$ cat config.mk
export PLATFORM = ihp-sg13g2
export DESIGN_NAME = cdb_arbiter_flat
export DESIGN_NICKNAME = d
export VERILOG_FILES = /design/src/rtl/cdb_arbiter_if.sv /design/src/rtl/cdb_arbiter.sv /design/src/flat_wrapper.sv
export SDC_FILE = /design/constraint.sdc
export NUM_CORES = 1
export LEC_CHECK = 0
export ABC_AREA = 1
export BUFFER_PORTS_ARGS = -buffer_cell sg13g2_buf_2
export CAP_MARGIN = 15
export CELL_PAD_IN_SITES_DETAIL_PLACEMENT = 1
export CELL_PAD_IN_SITES_GLOBAL_PLACEMENT = 1
export CORE_UTILIZATION = 29
export DETAILED_ROUTE_END_ITERATION = 8
export HOLD_SLACK_MARGIN = 0.03
export PLACE_DENSITY_LB_ADDON = 0.1
export SLEW_MARGIN = 20
export SYNTH_ARGS = -nofsm -noshare
export SYNTH_HDL_FRONTEND = slang
export SYNTH_SLANG_ARGS = --single-unit
$ cat constraint.sdc
create_clock -name clock -period 1.6 [get_ports clock]
set_input_delay 0.32 -clock clock [delete_from_list [all_inputs] [get_ports clock]]
set_output_delay 0.32 -clock clock [all_outputs]
set_load 0.01 [all_outputs]
$ cat src/rtl/cdb_arbiter_if.sv
// ---------------------------------------------------------------------------
// cdb_arbiter_if
// Bundles the functional-unit request side and the common data bus
// broadcast side of the CDB arbiter.
//
// Request side (driven by the functional units):
//    req_valid, req_tag, req_zeroreg, req_value, req_npc, req_take_branch
//    req_ready (returned by the arbiter, one-hot grant)
// Broadcast side (driven by the arbiter):
//    cdb_valid, cdb_tag_valid, cdb_tag, cdb_value, cdb_npc,
//    cdb_take_branch, cdb_src
//
// Modports:
//    slave  - the arbiter
//    master - the functional units / broadcast consumers
// ---------------------------------------------------------------------------
interface cdb_arbiter_if #(
   parameter int NUM_REQ = 4,
   parameter int TAG_W   = 6,
   parameter int XLEN    = 32
);

   localparam int SRC_W = (NUM_REQ > 1) ? $clog2(NUM_REQ) : 1;

   logic [NUM_REQ-1:0]            req_valid;
   logic [NUM_REQ-1:0][TAG_W-1:0] req_tag;
   logic [NUM_REQ-1:0]            req_zeroreg;
   logic [NUM_REQ-1:0][XLEN-1:0]  req_value;
   logic [NUM_REQ-1:0][XLEN-1:0]  req_npc;
   logic [NUM_REQ-1:0]            req_take_branch;
   logic [NUM_REQ-1:0]            req_ready;

   logic                          cdb_valid;
   logic                          cdb_tag_valid;
   logic [TAG_W-1:0]              cdb_tag;
   logic [XLEN-1:0]               cdb_value;
   logic [XLEN-1:0]               cdb_npc;
   logic                          cdb_take_branch;
   logic [SRC_W-1:0]              cdb_src;

   modport slave (
      input  req_valid, req_tag, req_zeroreg, req_value, req_npc, req_take_branch,
      output req_ready,
      output cdb_valid, cdb_tag_valid, cdb_tag, cdb_value, cdb_npc,
             cdb_take_branch, cdb_src
   );

   modport master (
      output req_valid, req_tag, req_zeroreg, req_value, req_npc, req_take_branch,
      input  req_ready,
      input  cdb_valid, cdb_tag_valid, cdb_tag, cdb_value, cdb_npc,
             cdb_take_branch, cdb_src
   );

endinterface

$ cat src/rtl/cdb_arbiter.sv
// ---------------------------------------------------------------------------
// cdb_arbiter
// Round-robin arbiter granting one functional unit per cycle access to the
// common data bus. The winner's result is registered and broadcast for
// exactly one cycle, the cycle after the transfer.
//
// Ports:
//    clock   - sole clock, rising edge
//    reset   - synchronous active-high reset
//    squash  - branch-mispredict flush, blocks any grant this cycle
//    bus     - cdb_arbiter_if.slave: FU requests in, one-hot req_ready and
//              registered cdb_* broadcast out
// ---------------------------------------------------------------------------
module cdb_arbiter #(
   parameter int NUM_REQ = 4,
   parameter int TAG_W   = 6,
   parameter int XLEN    = 32
) (
   input  logic          clock,
   input  logic          reset,
   input  logic          squash,
   cdb_arbiter_if.slave  bus
);

   localparam int SRC_W = (NUM_REQ > 1) ? $clog2(NUM_REQ) : 1;
   localparam logic [SRC_W-1:0] LAST_IDX = SRC_W'(NUM_REQ - 1);

   logic [SRC_W-1:0]   rrPtr_q, rrPtr_d;
   logic [SRC_W-1:0]   grantIdx;
   logic [SRC_W-1:0]   probeIdx;
   logic               grantFound;
   logic               transfer;
   logic [NUM_REQ-1:0] grantOneHot;

   logic               cdbValid_q, cdbValid_d;
   logic               cdbTagValid_q, cdbTagValid_d;
   logic [TAG_W-1:0]   cdbTag_q, cdbTag_d;
   logic [XLEN-1:0]    cdbValue_q, cdbValue_d;
   logic [XLEN-1:0]    cdbNpc_q, cdbNpc_d;
   logic               cdbTakeBranch_q, cdbTakeBranch_d;
   logic [SRC_W-1:0]   cdbSrc_q, cdbSrc_d;

   // Round-robin search: walk the requesters starting at rrPtr_q, wrapping
   // past the last index, and take the first one with a pending request.
   always_comb begin
      grantFound = 1'b0;
      grantIdx   = '0;
      probeIdx   = '0;
      for (int k = 0; k < NUM_REQ; k++) begin
         probeIdx = SRC_W'((int'(rrPtr_q) + k) % NUM_REQ);
         if (!grantFound && bus.req_valid[probeIdx]) begin
            grantFound = 1'b1;
            grantIdx   = probeIdx;
         end
      end
   end

   // A grant only becomes a transfer when neither reset nor squash is
   // holding the bus; req_ready is derived from that so it stays all-zero
   // in those cycles and the FUs keep holding their requests.
   always_comb begin
      transfer    = grantFound & ~reset & ~squash;
      grantOneHot = '0;
      if (transfer) begin
         grantOneHot[grantIdx] = 1'b1;
      end
   end

   // Next-state for the pointer and the broadcast slot. The broadcast
   // payload fields only load on a transfer and otherwise keep their old
   // value; only the valid flags drop. A taken branch reports its target,
   // which the FU supplies on req_value, as the next PC.
   always_comb begin
      rrPtr_d         = rrPtr_q;
      cdbValid_d      = transfer;
      cdbTagValid_d   = 1'b0;
      cdbTag_d        = cdbTag_q;
      cdbValue_d      = cdbValue_q;
      cdbNpc_d        = cdbNpc_q;
      cdbTakeBranch_d = cdbTakeBranch_q;
      cdbSrc_d        = cdbSrc_q;
      if (transfer) begin
         rrPtr_d         = (grantIdx == LAST_IDX) ? '0 : grantIdx + 1'b1;
         cdbTagValid_d   = ~bus.req_zeroreg[grantIdx];
         cdbTag_d        = bus.req_tag[grantIdx];
         cdbValue_d      = bus.req_value[grantIdx];
         cdbNpc_d        = bus.req_take_branch[grantIdx] ? bus.req_value[grantIdx]
                                                         : bus.req_npc[grantIdx];
         cdbTakeBranch_d = bus.req_take_branch[grantIdx];
         cdbSrc_d        = grantIdx;
      end
   end

   // State registers; reset clears the pointer and the whole broadcast slot
   // so arbitration restarts from requester 0.
   always_ff @(posedge clock) begin
      if (reset) begin
         rrPtr_q         <= '0;
         cdbValid_q      <= 1'b0;
         cdbTagValid_q   <= 1'b0;
         cdbTag_q        <= '0;
         cdbValue_q      <= '0;
         cdbNpc_q        <= '0;
         cdbTakeBranch_q <= 1'b0;
         cdbSrc_q        <= '0;
      end else begin
         rrPtr_q         <= rrPtr_d;
         cdbValid_q      <= cdbValid_d;
         cdbTagValid_q   <= cdbTagValid_d;
         cdbTag_q        <= cdbTag_d;
         cdbValue_q      <= cdbValue_d;
         cdbNpc_q        <= cdbNpc_d;
         cdbTakeBranch_q <= cdbTakeBranch_d;
         cdbSrc_q        <= cdbSrc_d;
      end
   end

   assign bus.req_ready       = grantOneHot;
   assign bus.cdb_valid       = cdbValid_q;
   assign bus.cdb_tag_valid   = cdbTagValid_q;
   assign bus.cdb_tag         = cdbTag_q;
   assign bus.cdb_value       = cdbValue_q;
   assign bus.cdb_npc         = cdbNpc_q;
   assign bus.cdb_take_branch = cdbTakeBranch_q;
   assign bus.cdb_src         = cdbSrc_q;

endmodule

$ cat src/flat_wrapper.sv
// flat-port wrapper written by rule: the top's interface ports become plain ports
module cdb_arbiter_flat 
#(
   parameter int NUM_REQ = 4,
   parameter int TAG_W   = 6,
   parameter int XLEN    = 32
)
  (clock, reset, squash, bus_req_valid, bus_req_tag, bus_req_zeroreg, bus_req_value, bus_req_npc, bus_req_take_branch, bus_req_ready, bus_cdb_valid, bus_cdb_tag_valid, bus_cdb_tag, bus_cdb_value, bus_cdb_npc, bus_cdb_take_branch, bus_cdb_src);
  cdb_arbiter_if #(.NUM_REQ(NUM_REQ), .TAG_W(TAG_W), .XLEN(XLEN)) bus_i ();
  input  logic clock;
  input  logic reset;
  input  logic squash;
  input wire logic [$bits(bus_i.req_valid)-1:0] bus_req_valid;
  input wire logic [$bits(bus_i.req_tag)-1:0] bus_req_tag;
  input wire logic [$bits(bus_i.req_zeroreg)-1:0] bus_req_zeroreg;
  input wire logic [$bits(bus_i.req_value)-1:0] bus_req_value;
  input wire logic [$bits(bus_i.req_npc)-1:0] bus_req_npc;
  input wire logic [$bits(bus_i.req_take_branch)-1:0] bus_req_take_branch;
  output wire logic [$bits(bus_i.req_ready)-1:0] bus_req_ready;
  output wire logic [$bits(bus_i.cdb_valid)-1:0] bus_cdb_valid;
  output wire logic [$bits(bus_i.cdb_tag_valid)-1:0] bus_cdb_tag_valid;
  output wire logic [$bits(bus_i.cdb_tag)-1:0] bus_cdb_tag;
  output wire logic [$bits(bus_i.cdb_value)-1:0] bus_cdb_value;
  output wire logic [$bits(bus_i.cdb_npc)-1:0] bus_cdb_npc;
  output wire logic [$bits(bus_i.cdb_take_branch)-1:0] bus_cdb_take_branch;
  output wire logic [$bits(bus_i.cdb_src)-1:0] bus_cdb_src;
  assign bus_i.req_valid = bus_req_valid;
  assign bus_i.req_tag = bus_req_tag;
  assign bus_i.req_zeroreg = bus_req_zeroreg;
  assign bus_i.req_value = bus_req_value;
  assign bus_i.req_npc = bus_req_npc;
  assign bus_i.req_take_branch = bus_req_take_branch;
  assign bus_req_ready = bus_i.req_ready;
  assign bus_cdb_valid = bus_i.cdb_valid;
  assign bus_cdb_tag_valid = bus_i.cdb_tag_valid;
  assign bus_cdb_tag = bus_i.cdb_tag;
  assign bus_cdb_value = bus_i.cdb_value;
  assign bus_cdb_npc = bus_i.cdb_npc;
  assign bus_cdb_take_branch = bus_i.cdb_take_branch;
  assign bus_cdb_src = bus_i.cdb_src;
  cdb_arbiter #(.NUM_REQ(NUM_REQ), .TAG_W(TAG_W), .XLEN(XLEN)) u_core (.clock(clock), .reset(reset), .squash(squash), .bus(bus_i));
endmodule
# Word-level counts from Yosys, hierarchy flattened
# Cells that the tools add are included.
# Widths: inputs -> output; s select.
# classes
eq_ne	1
magnitude_cmp	6
n_mul	0
shifts	0
n_div	0
n_bitwise	6
muxes	31
addsub	4
reduce_logical	8
# op_table
operator	count
$bmux 32 s2	2
$mux 32	3
$lt 2x3->1 const B	5
$bmux 1 s2	6
$bmux 6 s2	1
$mux 1	11
$mux 2	5
$mux 6	1
$add 2x1->2 const B	2
$add 2x2->2 const B	2
$logic_and 1x1->1	4
$mux 4	1
$not 1->1	4
$logic_not 1->1	3
$and 1x1->1	2
$demux 1 s2	1
$eq 2x2->1 const B	1
$ge 2x1->1 const B	1
$reduce_or 2->1	1
# totals
ramBits	0
latchBits	0
romBits	0
elab_cells	64
n_memories	0
output_inout_bits	79
inputBits	295
ff_bits	77

# Longest topological paths before layout
# Gate-level depths: netlist of run 1.
# logic_depth
depth_word	17
ltp_mapped	20
ltp_nobuf	18

# Worst setup path before layout of run 1
# OpenSTA, ideal clock, no wires.
# synth_path
path_type	input to output
from	in bus_req_valid[1]
to	out bus_req_ready[1]
required_time_ps	1280
n_path_buf	4
stages	15
setup_slack_ps	-91
t_arrival_ps	1371
cell_sequence	nand2_1 > nand2_1 > inv_1 > nand2_1 > nor2_1 > nand2_1 > nand3_1 > nand2_2 > buf_4 > nor2_1 > buf_2 > buf_4 > buf_2 > inv_1 > nor2_1
# synth_between
elab_chain_cells	17
elab_cells_between_ends	30
classes_between	2 x order compare; 19 x mux; 2 x bitwise; 7 x reduce/logical
# synth_lines
element	line	text
start: declaration	flat_wrapper.sv:13	input wire logic [$bits(bus_i.req_valid)-1:0] bus_req_valid;
$bmux 1 s2	cdb_arbiter.sv:51	if (!grantFound && bus.req_valid[probeIdx]) begin
$mux 1 (not written as such)	cdb_arbiter.sv:51	
$mux 1	cdb_arbiter.sv:51	
$logic_not 1->1	cdb_arbiter.sv:51	
$logic_and 1x1->1	cdb_arbiter.sv:51	
$mux 1	cdb_arbiter.sv:51	
$logic_not 1->1	cdb_arbiter.sv:51	
$logic_and 1x1->1	cdb_arbiter.sv:51	
$mux 1	cdb_arbiter.sv:51	
$logic_not 1->1	cdb_arbiter.sv:51	
$logic_and 1x1->1	cdb_arbiter.sv:51	
$mux 2	cdb_arbiter.sv:51	
$lt 2x3->1 (not written as such) / $ge 2x1->1 (equally long branches)	cdb_arbiter.sv:65	grantOneHot[grantIdx] = 1'b1;
$logic_and 1x1->1 (not written as such)	cdb_arbiter.sv:65	
$mux 1 (not written as such)	cdb_arbiter.sv:65	
$demux 1 s2	cdb_arbiter.sv:65	
$mux 4 *	cdb_arbiter.sv:64	if (transfer) begin
end: declaration	flat_wrapper.sv:19	output wire logic [$bits(bus_i.req_ready)-1:0] bus_req_ready;
# Mark *: on every way between the ends. The rest lies on a longest branch, timed or not. The select of a mux whose other input is x is not followed.

# Worst setup path in the final report of run 1
# layout_path
from	reg u_core.rrPtr_q[0]
to	reg u_core.cdbNpc_q[16], in the netlist u_core.bus.cdb_npc[16]
# layout_between
elab_chain_cells	15
elab_cells_between_ends	34
classes_between	3 x add/sub; 23 x mux; 2 x bitwise; 6 x reduce/logical
# layout_lines
element	line	text
start: declaration	cdb_arbiter.sv:28	logic [SRC_W-1:0] rrPtr_q, rrPtr_d;
start signal: assignment	cdb_arbiter.sv:107	rrPtr_q <= rrPtr_d;
branches (longest 15 deep; another with $add 2x1->2)	-	
end signal: assignment	cdb_arbiter.sv:112	cdbNpc_q <= cdbNpc_d;
end: declaration	cdb_arbiter.sv:39	logic [XLEN-1:0] cdbNpc_q, cdbNpc_d;
# Several ways; the timed one is not identified. The select of a mux whose other input is x is not followed.
# A chain may end at the register's enable or synchronous reset.

==> flow_summary.json, run 1 <==
{
  "status": "complete, but fails checks",
  "violations": "fanout limit, setup timing",
  "rsz0062_at_grt": "yes",
  "yosys-top-cells-area": "dfrbpq_1 38%, nand2_1 20%, a21oi_1 8.9%, a22oi_1 8.6%, nor2_1 3.6%",
  "end_kind": "flop",
  "worst_slack_ns": -0.349,
  "multi_input_area_um2": 5950,
  "grt_max_degree": 17,
  "fp-row-count": 48,
  "fmax_mhz": 513,
  "power_density_nw_per_um2": 597,
  "avgViaCountPerCell": 5.21,
  "hold_viol_final": 0,
  "drc": 0,
  "core_area_um2": 33600,
  "num-fill-cells": 2463,
  "drv_fanout": 1,
  "die_area_um2": 48800,
  "final_antenna_net_count": 0,
  "die_w_um": 221,
  "final_cell_count_no_fill": 1445,
  "drt_iter0_drc": 356,
  "slowest_stage": "dfrbpq_2",
  "synth-main-ff-cell": "dfrbpq_1",
  "cts_buffer_depth": 2,
  "seqCellArea_um2": 3780,
  "clock-root-buffer": "buf_8",
  "power_leakage_uw": 0.981,
  "fin_crit_sh": 1.22,
  "grt_usage": 0.111,
  "maxSlewViolCount": 0,
  "numPortBuffers": 373,
  "chipHeight_um": 221,
  "fin_tns_setup_ns": -17.71,
  "wl_um": 43100,
  "crit_buf_inv": 7,
  "num_vias": 7534,
  "grt-ovfl-total": 0,
  "ys_types": 27,
  "start_kind": "flop",
  "post_synth.cell_area_avg_um2": 12.3,
  "dp.cells": 1372,
  "firstDrtPassIters": 5,
  "antenna_found_initial": 0,
  "hp-class": "in -> reg",
  "clock-sinks": 77,
  "clock_skew_ns": 0.00546,
  "synth_area_leader_cell": "dfrbpq_1",
  "crit_path_max_fanout": 8,
  "start_util": 0.298,
  "worstMarginPinSlew_ns": 0.257,
  "maxCapViolCount": 0,
  "path_clk_slew_ns": 0.03,
  "peakVddDrop_uv": 16400,
  "yosysMostFrequentCell": "nand2_1",
  "slew-limit-headroom": 0.897,
  "clock_latency_ns": 0.30,
  "grt_pass1_wl_um": 60200,
  "synth_top_area_share": 0.377,
  "slowest_delay_ns": 0.22,
  "tap_cells": 0,
  "cp_top_family": "simple AND/OR/NAND/NOR gates",
  "wire_per_inst_um": 29.8,
  "synthCells": 812,
  "htree_levels": 4,
  "ys_ff_latch": 77,
  "critical_path_class": "reg -> reg",
  "gp_congestion": 0.633,
  "final_layout_size_suffix_gt1_frac": 0.492,
  "holdBufCountCts": 0,
  "synth_commonest_cells": "277 x nand2_1, 98 x a21oi_1, 79 x a22oi_1",
  "ys_warn_count": 1,
  "setup_violations": 77,
  "cts_tree": "done",
  "diodes": 0,
  "pin_count": 374,
  "path_cells": "buf_8 -> nand2_2 -> nand2_2 -> nor2_2 -> buf_2 -> nor2_2 -> nand2_2 -> buf_1 -> nor2b_2 -> buf_1 -> nand3_1 -> inv_1 -> nor2_2 -> nand2_2 -> nand2_2 -> buf_4 -> buf_1 -> nor2_1 -> nor2_1 -> nor2_1",
  "grt_pass1_vias": 8074,
  "synth_seq_area_share": 0.377,
  "p_total_uw": 10800,
  "hpwl_um": 35900,
  "cts_made_buffers": 17,
  "post-route-min-period_ns": 1.95,
  "crit_path_frequent_cell": "nand2_2",
  "syn2layout_area_growth_pct": 80.9,
  "arrival_ns": 2.12,
  "required_ns": 1.77,
  "nNetsFinal": 1727,
  "fin_util": 0.539,
  "syn_area_um2": 10000
}
## logic make-up (layout without fill, tap and decap cells)
family,Yosys count,after routing,synth area share
other,1,77,0.000725
DFF,77,77,0.377
buffers and inverters,106,663,0.0848
and+or+nand+nor,421,421,0.333
xor gates and xnor gates,2,2,0.00290
AOI/OAI and AO/OA,205,205,0.202
## flip-flops by register name (all words and copies together) (netlist names)
register,count
u_core.bus.cdb_valid,1
u_core.bus.cdb_src,2
u_core.bus.cdb_take_branch,1
u_core.bus.cdb_tag_valid,1
u_core.bus.cdb_npc,32
u_core.bus.cdb_value,32
u_core.rrPtr_q,2
u_core.bus.cdb_tag,6
## report_power, final
part           internal (µW)  switching [µW]
combinational           2770            2610
sequential              3020             111
clock                   1590             714
total                   7380            3430
## worst min-delay path: cells and delay by family
family                 cells  cell delay, ns
AND/OR/NAND/NOR            1            0.08
buffers and inverters      1            0.05
AO/OA/AOI/OAI              1            0.05
## routing by layer
layer	up-vias	wire length, µm	global-route usage
Metal3	122	19500	0.183
Metal5	-	23	0
Metal1	3940	-	-
Metal4	2	1010	0.00117
Metal2	3470	22500	0.269
## placed cells by master (no fill, tap or decap), types with 2 or more instances in the layout
master / synthesis / final
a21oi_1: 98 / 63
a21oi_2: 0 / 35
a221oi_1: 4 / 4
a22oi_1: 79 / 79
and3_1: 2 / 2
buf_1: 28 / 96
buf_16: 0 / 29
buf_2: 22 / 410
buf_4: 7 / 11
buf_8: 4 / 69
dfrbpq_1: 77 / 75
dfrbpq_2: 0 / 2
inv_1: 44 / 28
inv_2: 0 / 15
inv_4: 1 / 5
nand2_1: 277 / 210
nand2_2: 15 / 82
nand3_1: 7 / 7
nand4_1: 15 / 15
nor2_1: 49 / 20
nor2_2: 16 / 45
nor2b_1: 33 / 29
nor2b_2: 1 / 5
nor3_2: 2 / 3
o21ai_1: 24 / 24
tiehi: 1 / 77
## metrics by stage
stage	cell area, µm²	worst slack (ns)	hold WS (ns)
3_5_place_dp	15500	-0.329	0.291
2_1_floorplan	10700	-0.0215	0.305
3_3_place_gp	15500	-0.317	0.290
5_1_grt	18100	-0.530	0.211
6_report	18100	-0.349	0.235
4_1_cts	16900	-0.269	0.209
## cell type report
type | instances | area share
timing repair buffer | 586 | 0.369
multi-input combinational | 628 | 0.328
sequential | 77 | 0.208
clock buffer | 29 | 0.0462
tie | 77 | 0.0308
inverter | 45 | 0.0165
clock inverter | 3 | 0.000901
## worst paths after layout
path	slack [ns]	to	from	cells past startpoint
hold / removal	0.23	u_core.bus.cdb_tag_valid$_SDFF_PP0_	bus_req_zeroreg[2]	3
setup / recovery	-0.35	u_core.bus.cdb_npc[16]$_SDFFE_PP0P_	u_core.rrPtr_q[0]$_SDFFE_PP0P_	20
hold reg to reg	0.30	u_core.bus.cdb_value[19]$_SDFFE_PP0P_	u_core.bus.cdb_value[19]$_SDFFE_PP0P_	2
setup reg to reg	-0.35	u_core.bus.cdb_npc[16]$_SDFFE_PP0P_	u_core.rrPtr_q[0]$_SDFFE_PP0P_	20
## repair_timing
| action | in CTS | in global routing |
|---|---|---|
| pin swaps | 24 | 47 |
| setup endpoints to repair | 77 | 77 |
| resized for setup | 84 | 161 |
| setup buffers | 18 | 29 |
Power figures use the tool's default switching activity.
==> run 2, diff against run 1 <==
--- a/config.mk
+++ b/config.mk
@@ -10,10 +10,10 @@
 export CAP_MARGIN = 15
 export CELL_PAD_IN_SITES_DETAIL_PLACEMENT = 1
 export CELL_PAD_IN_SITES_GLOBAL_PLACEMENT = 1
-export CORE_UTILIZATION = 29
+export CORE_UTILIZATION = 32
 export DETAILED_ROUTE_END_ITERATION = 8
 export HOLD_SLACK_MARGIN = 0.03
-export PLACE_DENSITY_LB_ADDON = 0.1
+export PLACE_DENSITY = 0.82
 export SLEW_MARGIN = 20
 export SYNTH_ARGS = -nofsm -noshare
 export SYNTH_HDL_FRONTEND = slang
==> constraint.sdc (replaced) <==
create_clock -name clock -period 2.07 [get_ports clock]
set_input_delay 0.414 -clock clock [delete_from_list [all_inputs] [get_ports clock]]
set_output_delay 0.414 -clock clock [all_outputs]
set_load 0.01 [all_outputs]
==> flow_summary.json, run 2 (synthesis results as in run 1) <==
{
  "clkPwrFrac": 0.242,
  "nNetsFinal": 1639,
  "chipHeight_um": 212,
  "wire_per_inst_um": 29.2,
  "end_kind": "flop",
  "cts_made_buffers": 17,
  "final_layout_size_suffix_gt1_frac": 0.374,
  "grt_pass1_wl_um": 57100,
  "hpwl_um": 34000,
  "r2r_cells": 17,
  "fin_util": 0.505,
  "htree_levels": 4,
  "clock-root-buffer": "buf_8",
  "gp_congestion": 0.649,
  "arrival_ns": 2.16,
  "syn2layout_area_growth_pct": 54.7,
  "numPortBuffers": 373,
  "r2r_end": "u_core.bus.cdb_npc[2]$_SDFFE_PP0P_",
  "drv_fanout": 1,
  "clock_skew_ns": 0.00319,
  "r2r_start": "u_core.rrPtr_q[0]$_SDFFE_PP0P_",
  "setup_violations": 0,
  "clock_latency_ns": 0.30,
  "grt_usage": 0.114,
  "power_density_nw_per_um2": 443,
  "status": "complete, but fails checks",
  "p_total_uw": 6870,
  "pwr-share-seq": 0.352,
  "fin_tns_setup_ns": 0,
  "hold_viol_final": 0,
  "grt_max_degree": 17,
  "holdBufCountCts": 0,
  "num-fill-cells": 2390,
  "diodes": 0,
  "start_util": 0.326,
  "start_kind": "flop",
  "post-route-min-period_ns": 1.99,
  "cts_tree": "done",
  "num_vias": 7139,
  "wl_um": 39300,
  "p_comb_frac": 0.406,
  "clock-sinks": 77,
  "worstHoldEndpoint": "u_core.bus.cdb_value[5]$_SDFFE_PP0P_",
  "tap_cells": 0,
  "layout_commonest_cell": "buf_2",
  "slew-limit-headroom": 0.904,
  "rsz0062_at_grt": "yes",
  "antenna_found_initial": 0,
  "whs_ns": 0.300,
  "peakVddDrop_uv": 4990,
  "maxCapViolCount": 0,
  "drt_iter0_drc": 355,
  "min_delay_path_depth": 2,
  "pin_count": 374,
  "required_ns": 2.25,
  "min-delay-start": "u_core.bus.cdb_value[5]$_SDFFE_PP0P_",
  "r2r_slack_ns": 0.08,
  "critical_path_class": "reg -> reg",
  "violations": "fanout limit",
  "cp-startpoint": "u_core.rrPtr_q[0]$_SDFFE_PP0P_",
  "fp-row-count": 46,
  "avgViaCountPerCell": 5.31,
  "final_antenna_net_count": 0,
  "fmax_mhz": 503,
  "power_leakage_uw": 0.901,
  "grt_pass1_vias": 7722,
  "crit_path_max_fanout": 8,
  "p_int_uw": 4660,
  "mostFrequentLayoutCells": "399 x buf_2, 268 x nand2_1, 97 x a21oi_1, 79 x a22oi_1, 77 x tiehi",
  "cts_buffer_depth": 2,
  "core_area_um2": 30700,
  "drc": 0,
  "die_area_um2": 44900,
  "netSwitchingFraction": 0.322,
  "die_w_um": 212,
  "firstDrtPassIters": 4,
  "grt-ovfl-total": 0,
  "switchingPower_uw": 2210,
  "hp-class": "reg -> reg",
  "path_clk_slew_ns": 0.03,
  "worstMarginPinSlew_ns": 0.241,
  "fin_crit_sh": 0.960,
  "maxSlewViolCount": 0
}
## run 2: cell types whose count changed in the layout (fill, tap and decap cells not counted), moves of 14 or more
| cell | change |
|---|---|
| a21oi_2 | -34 |
| nor2_2 | -18 |
| a21oi_1 | +34 |
| nand2_1 | +58 |
| buf_8 | -53 |
| nand2_2 | -58 |
| buf_1 | -24 |
| inv_2 | -14 |
| inv_1 | +17 |
| nor2_1 | +18 |
## run 2: worst max path at each step
| stage | end | slack [ns] |
|---|---|---|
| floorplan | bus_req_ready[1] | 0.19 |
| global placement | u_core.bus.cdb_npc[18]$_SDFFE_PP0P_ | 0.04 |
| detailed placement | u_core.bus.cdb_npc[4]$_SDFFE_PP0P_ | -0.03 |
| CTS | bus_req_ready[2] | 0.01 |
| global route | bus_req_ready[0] | -0.06 |
| finish | u_core.bus.cdb_npc[2]$_SDFFE_PP0P_ | 0.08 |
## run 2: power by group through the flow
stage	Combinational (µW)	Clock (µW)	Sequential, µW
floorplan	1430	0	2460
global placement	2600	0	2430
detailed placement	2650	0	2430
CTS	2680	1700	2420
global route	3080	1760	2440
finish	2790	1660	2420
## run 2: final cells by class
| cell class | count | area, µm² | share of cell area |
|---|---|---|---|
| flip-flops and latches | 77 | 3780 | 0.244 |
| tie cells | 77 | 559 | 0.0361 |
| repair buffers | 498 | 4670 | 0.301 |
| clock inverters | 3 | 16.3 | 0.00105 |
| inverters | 45 | 258 | 0.0166 |
| multi-input cells | 628 | 5470 | 0.353 |
| clock buffers | 17 | 749 | 0.0484 |
## run 2: layer usage
layer,global-route usage,wire [µm],vias to the layer above
Metal3,0.192,18700,103
Metal4,0.00295,725,0
Metal1,-,-,3751
Metal2,0.268,19800,3285
Metal5,0,0,-
## run 2: stage by stage
stage               worst slack [ns]  instances  cell area, µm²
finish                        0.0825       1345           15500
global route                 -0.0615       1345           15500
CTS                           0.0105       1335           15200
detailed placement           -0.0291       1309           14400
global placement              0.0375       1309           14400
floorplan                      0.191        888           10600
## run 2: repair_timing
action / in CTS / in global routing
setup buffers: 6 / 10
cloned: 0 / 0
resized for setup: 4 / 44
pin swaps: 3 / 14
setup endpoints to repair: 5 / 48
## run 2: critical path: stages, from the launching register on
cell      delay (ns)
dfrbpq_2        0.21
buf_8           0.10
xnor2_1         0.15
buf_1           0.10
nand4_1         0.05
buf_2           0.10
buf_1           0.07
nand2_1         0.06
nor2b_2         0.12
buf_1           0.10
nor2_1          0.05
buf_8           0.10
buf_4           0.09
buf_2           0.12
a21oi_1         0.09
nand4_1         0.21
nand2_1         0.09
a21oi_1         0.06
==> run 3, diff against run 2 <==
--- a/config.mk
+++ b/config.mk
@@ -5,12 +5,11 @@
 export SDC_FILE = /design/constraint.sdc
 export NUM_CORES = 1
 export LEC_CHECK = 0
-export ABC_AREA = 1
 export BUFFER_PORTS_ARGS = -buffer_cell sg13g2_buf_2
 export CAP_MARGIN = 15
 export CELL_PAD_IN_SITES_DETAIL_PLACEMENT = 1
 export CELL_PAD_IN_SITES_GLOBAL_PLACEMENT = 1
-export CORE_UTILIZATION = 32
+export CORE_UTILIZATION = 35
 export DETAILED_ROUTE_END_ITERATION = 8
 export HOLD_SLACK_MARGIN = 0.03
 export PLACE_DENSITY = 0.82
==> flow_summary.json, run 3 <==
{
  "status": "complete, but fails checks",
  "violations": "fanout limit",
  "syn2layout_area_growth_pct": 45.9,
  "critical_path_class": "reg -> out",
  "p_total_uw": 5180,
  "holdBufCountCts": 0,
  "drc": 0,
  "wl_um": 33000,
  "grt_max_degree": 17,
  "drv_fanout": 1,
  "crit_path_max_fanout": 7,
  "cts_tree": "done",
  "arrival_ns": 1.41,
  "fin_util": 0.521,
  "min_delay_path_depth": 2,
  "cts_setup_buffers": 0,
  "multi_input_area_um2": 5230,
  "layout_commonest_cell": "buf_2",
  "final_layout_size_suffix_gt1_frac": 0.456,
  "fmax_mhz": 550,
  "worstMarginPinSlew_ns": 0.232,
  "avgViaCountPerCell": 5.46,
  "grt-ovfl-total": 0,
  "tap_cells": 0,
  "maxSlewViolCount": 0,
  "cts_resized": 0,
  "setup_violations": 0,
  "chipHeight_um": 204,
  "wire_per_inst_um": 33.5,
  "num-fill-cells": 1965,
  "ys_ff_latch": 77,
  "fin_area_um2": 14700,
  "rsz0062_at_grt": "no",
  "diodes": 0,
  "grt_pass1_wl_um": 47500,
  "pin_count": 374,
  "die_area_um2": 41800,
  "nNetsFinal": 1280,
  "ys_warn_count": 1,
  "clock_latency_ns": 0.30,
  "maxCapViolCount": 0,
  "numPortBuffers": 373,
  "clock_skew_ns": 0.00257,
  "path_clk_slew_ns": 0.03,
  "r2r_cells": 8,
  "cts_buffer_depth": 2,
  "synthCells": 489,
  "clock-sinks": 77,
  "final_antenna_net_count": 0,
  "hold_viol_final": 0,
  "post_synth.cell_area_avg_um2": 20.5,
  "antenna_found_initial": 0,
  "clock-root-buffer": "buf_8",
  "synth_top_area_share": 0.375,
  "hpwl_um": 28700,
  "syn_area_um2": 10000,
  "fin_crit_sh": 0.879,
  "synth_seq_area_share": 0.375,
  "end_kind": "output port",
  "grt_pass1_vias": 6001,
  "die_w_um": 204,
  "post-route-min-period_ns": 1.82,
  "ys_types": 23,
  "fp-row-count": 44,
  "start_kind": "flop",
  "htree_levels": 4,
  "num_vias": 5382,
  "power_density_nw_per_um2": 354,
  "synth-main-ff-cell": "dfrbpq_1",
  "post_dp_cell_area_um2": 13900,
  "slew-limit-headroom": 0.907,
  "hp-class": "in -> reg",
  "yosys-top-cells-area": "dfrbpq_1 38%, mux4_1 28%, nand2_1 5.4%, a21oi_2 4.6%, a221oi_1 4.6%",
  "power_leakage_uw": 0.846,
  "whs_ns": 0.295,
  "cts_made_buffers": 17,
  "firstDrtPassIters": 4,
  "peakVddDrop_uv": 6720,
  "seqCellArea_um2": 3770,
  "synth_area_leader_cell": "dfrbpq_1",
  "synth_commonest_cells": "77 x dfrbpq_1, 75 x nand2_1, 73 x mux4_1",
  "required_ns": 1.66,
  "mostFrequentLayoutCells": "389 x buf_2, 77 x dfrbpq_1, 77 x tiehi, 75 x nand2_1, 73 x mux4_1",
  "drt_iter0_drc": 266,
  "gp_congestion": 0.616,
  "start_util": 0.358,
  "yosysMostFrequentCell": "dfrbpq_1",
  "grt_usage": 0.104,
  "fin_tns_setup_ns": 0,
  "core_area_um2": 28100
}
-- run 3: changes by cell type after synthesis, moves of 17 or more --
cell	delta
nand2_1	-202
a21oi_1	-91
a22oi_1	-79
mux4_1	+73
nor2_1	-44
nand2b_1	+40
nor2b_1	-33
a21oi_2	+32
a221oi_1	+28
o21ai_1	+17
-- run 3: area by class of cell --
class | count | area share
Clock buffer | 17 | 0.0511
Clock inverter | 3 | 0.00111
Inverter | 41 | 0.0152
Multi-Input combinational cell | 317 | 0.357
Sequential cell | 77 | 0.257
Tie cell | 77 | 0.0381
Timing Repair Buffer | 454 | 0.280
-- run 3: critical path, cell delays in order, from the launching register on --
cell	delay (ns)
dfrbpq_1	0.25
nand2b_1	0.11
a21oi_2	0.06
nor3_1	0.16
buf_1	0.19
buf_2	0.18
nor3_1	0.07
buf_2	0.09
-- run 3: per-layer routing --
layer / GRT usage / vias up / wire, µm
Metal1: - / 2854 / -
Metal5: 0 / - / 9
Metal3: 0.160 / 84 / 14200
Metal4: 0.00128 / 4 / 529
Metal2: 0.265 / 2440 / 18300
-- run 3: power by group --
group	switching (µW)	internal [µW]
combinational	565	716
sequential	44.7	2190
clock	508	1160
-- run 3: cells by family after synthesis --
group / after synthesis / share of synthesized area
and+or+nand+nor: 131 / 0.106
AOI/OAI and AO/OA: 112 / 0.136
buffers and inverters: 94 / 0.104
DFF: 77 / 0.375
muxes: 73 / 0.277
xor gates and xnor gates: 1 / 0.00144
other: 1 / 0.000722
-- run 3: final timing paths --
path,start,slack (ns),to
hold reg to reg,u_core.bus.cdb_value[20]$_SDFFE_PP0P_,0.30,u_core.bus.cdb_value[20]$_SDFFE_PP0P_
setup reg to reg,u_core.rrPtr_q[1]$_SDFFE_PP0P_,0.36,u_core.bus.cdb_npc[22]$_SDFFE_PP0P_
setup / recovery,u_core.rrPtr_q[1]$_SDFFE_PP0P_,0.25,bus_req_ready[0]
hold / removal,reset,0.30,u_core.bus.cdb_npc[0]$_SDFFE_PP0P_
-- run 3: through the flow --
stage	setup WS (ns)	instances
floorplan	0.489	565
global placement	0.202	966
detailed placement	0.137	966
CTS	0.211	986
global route	0.110	986
finish	0.251	986
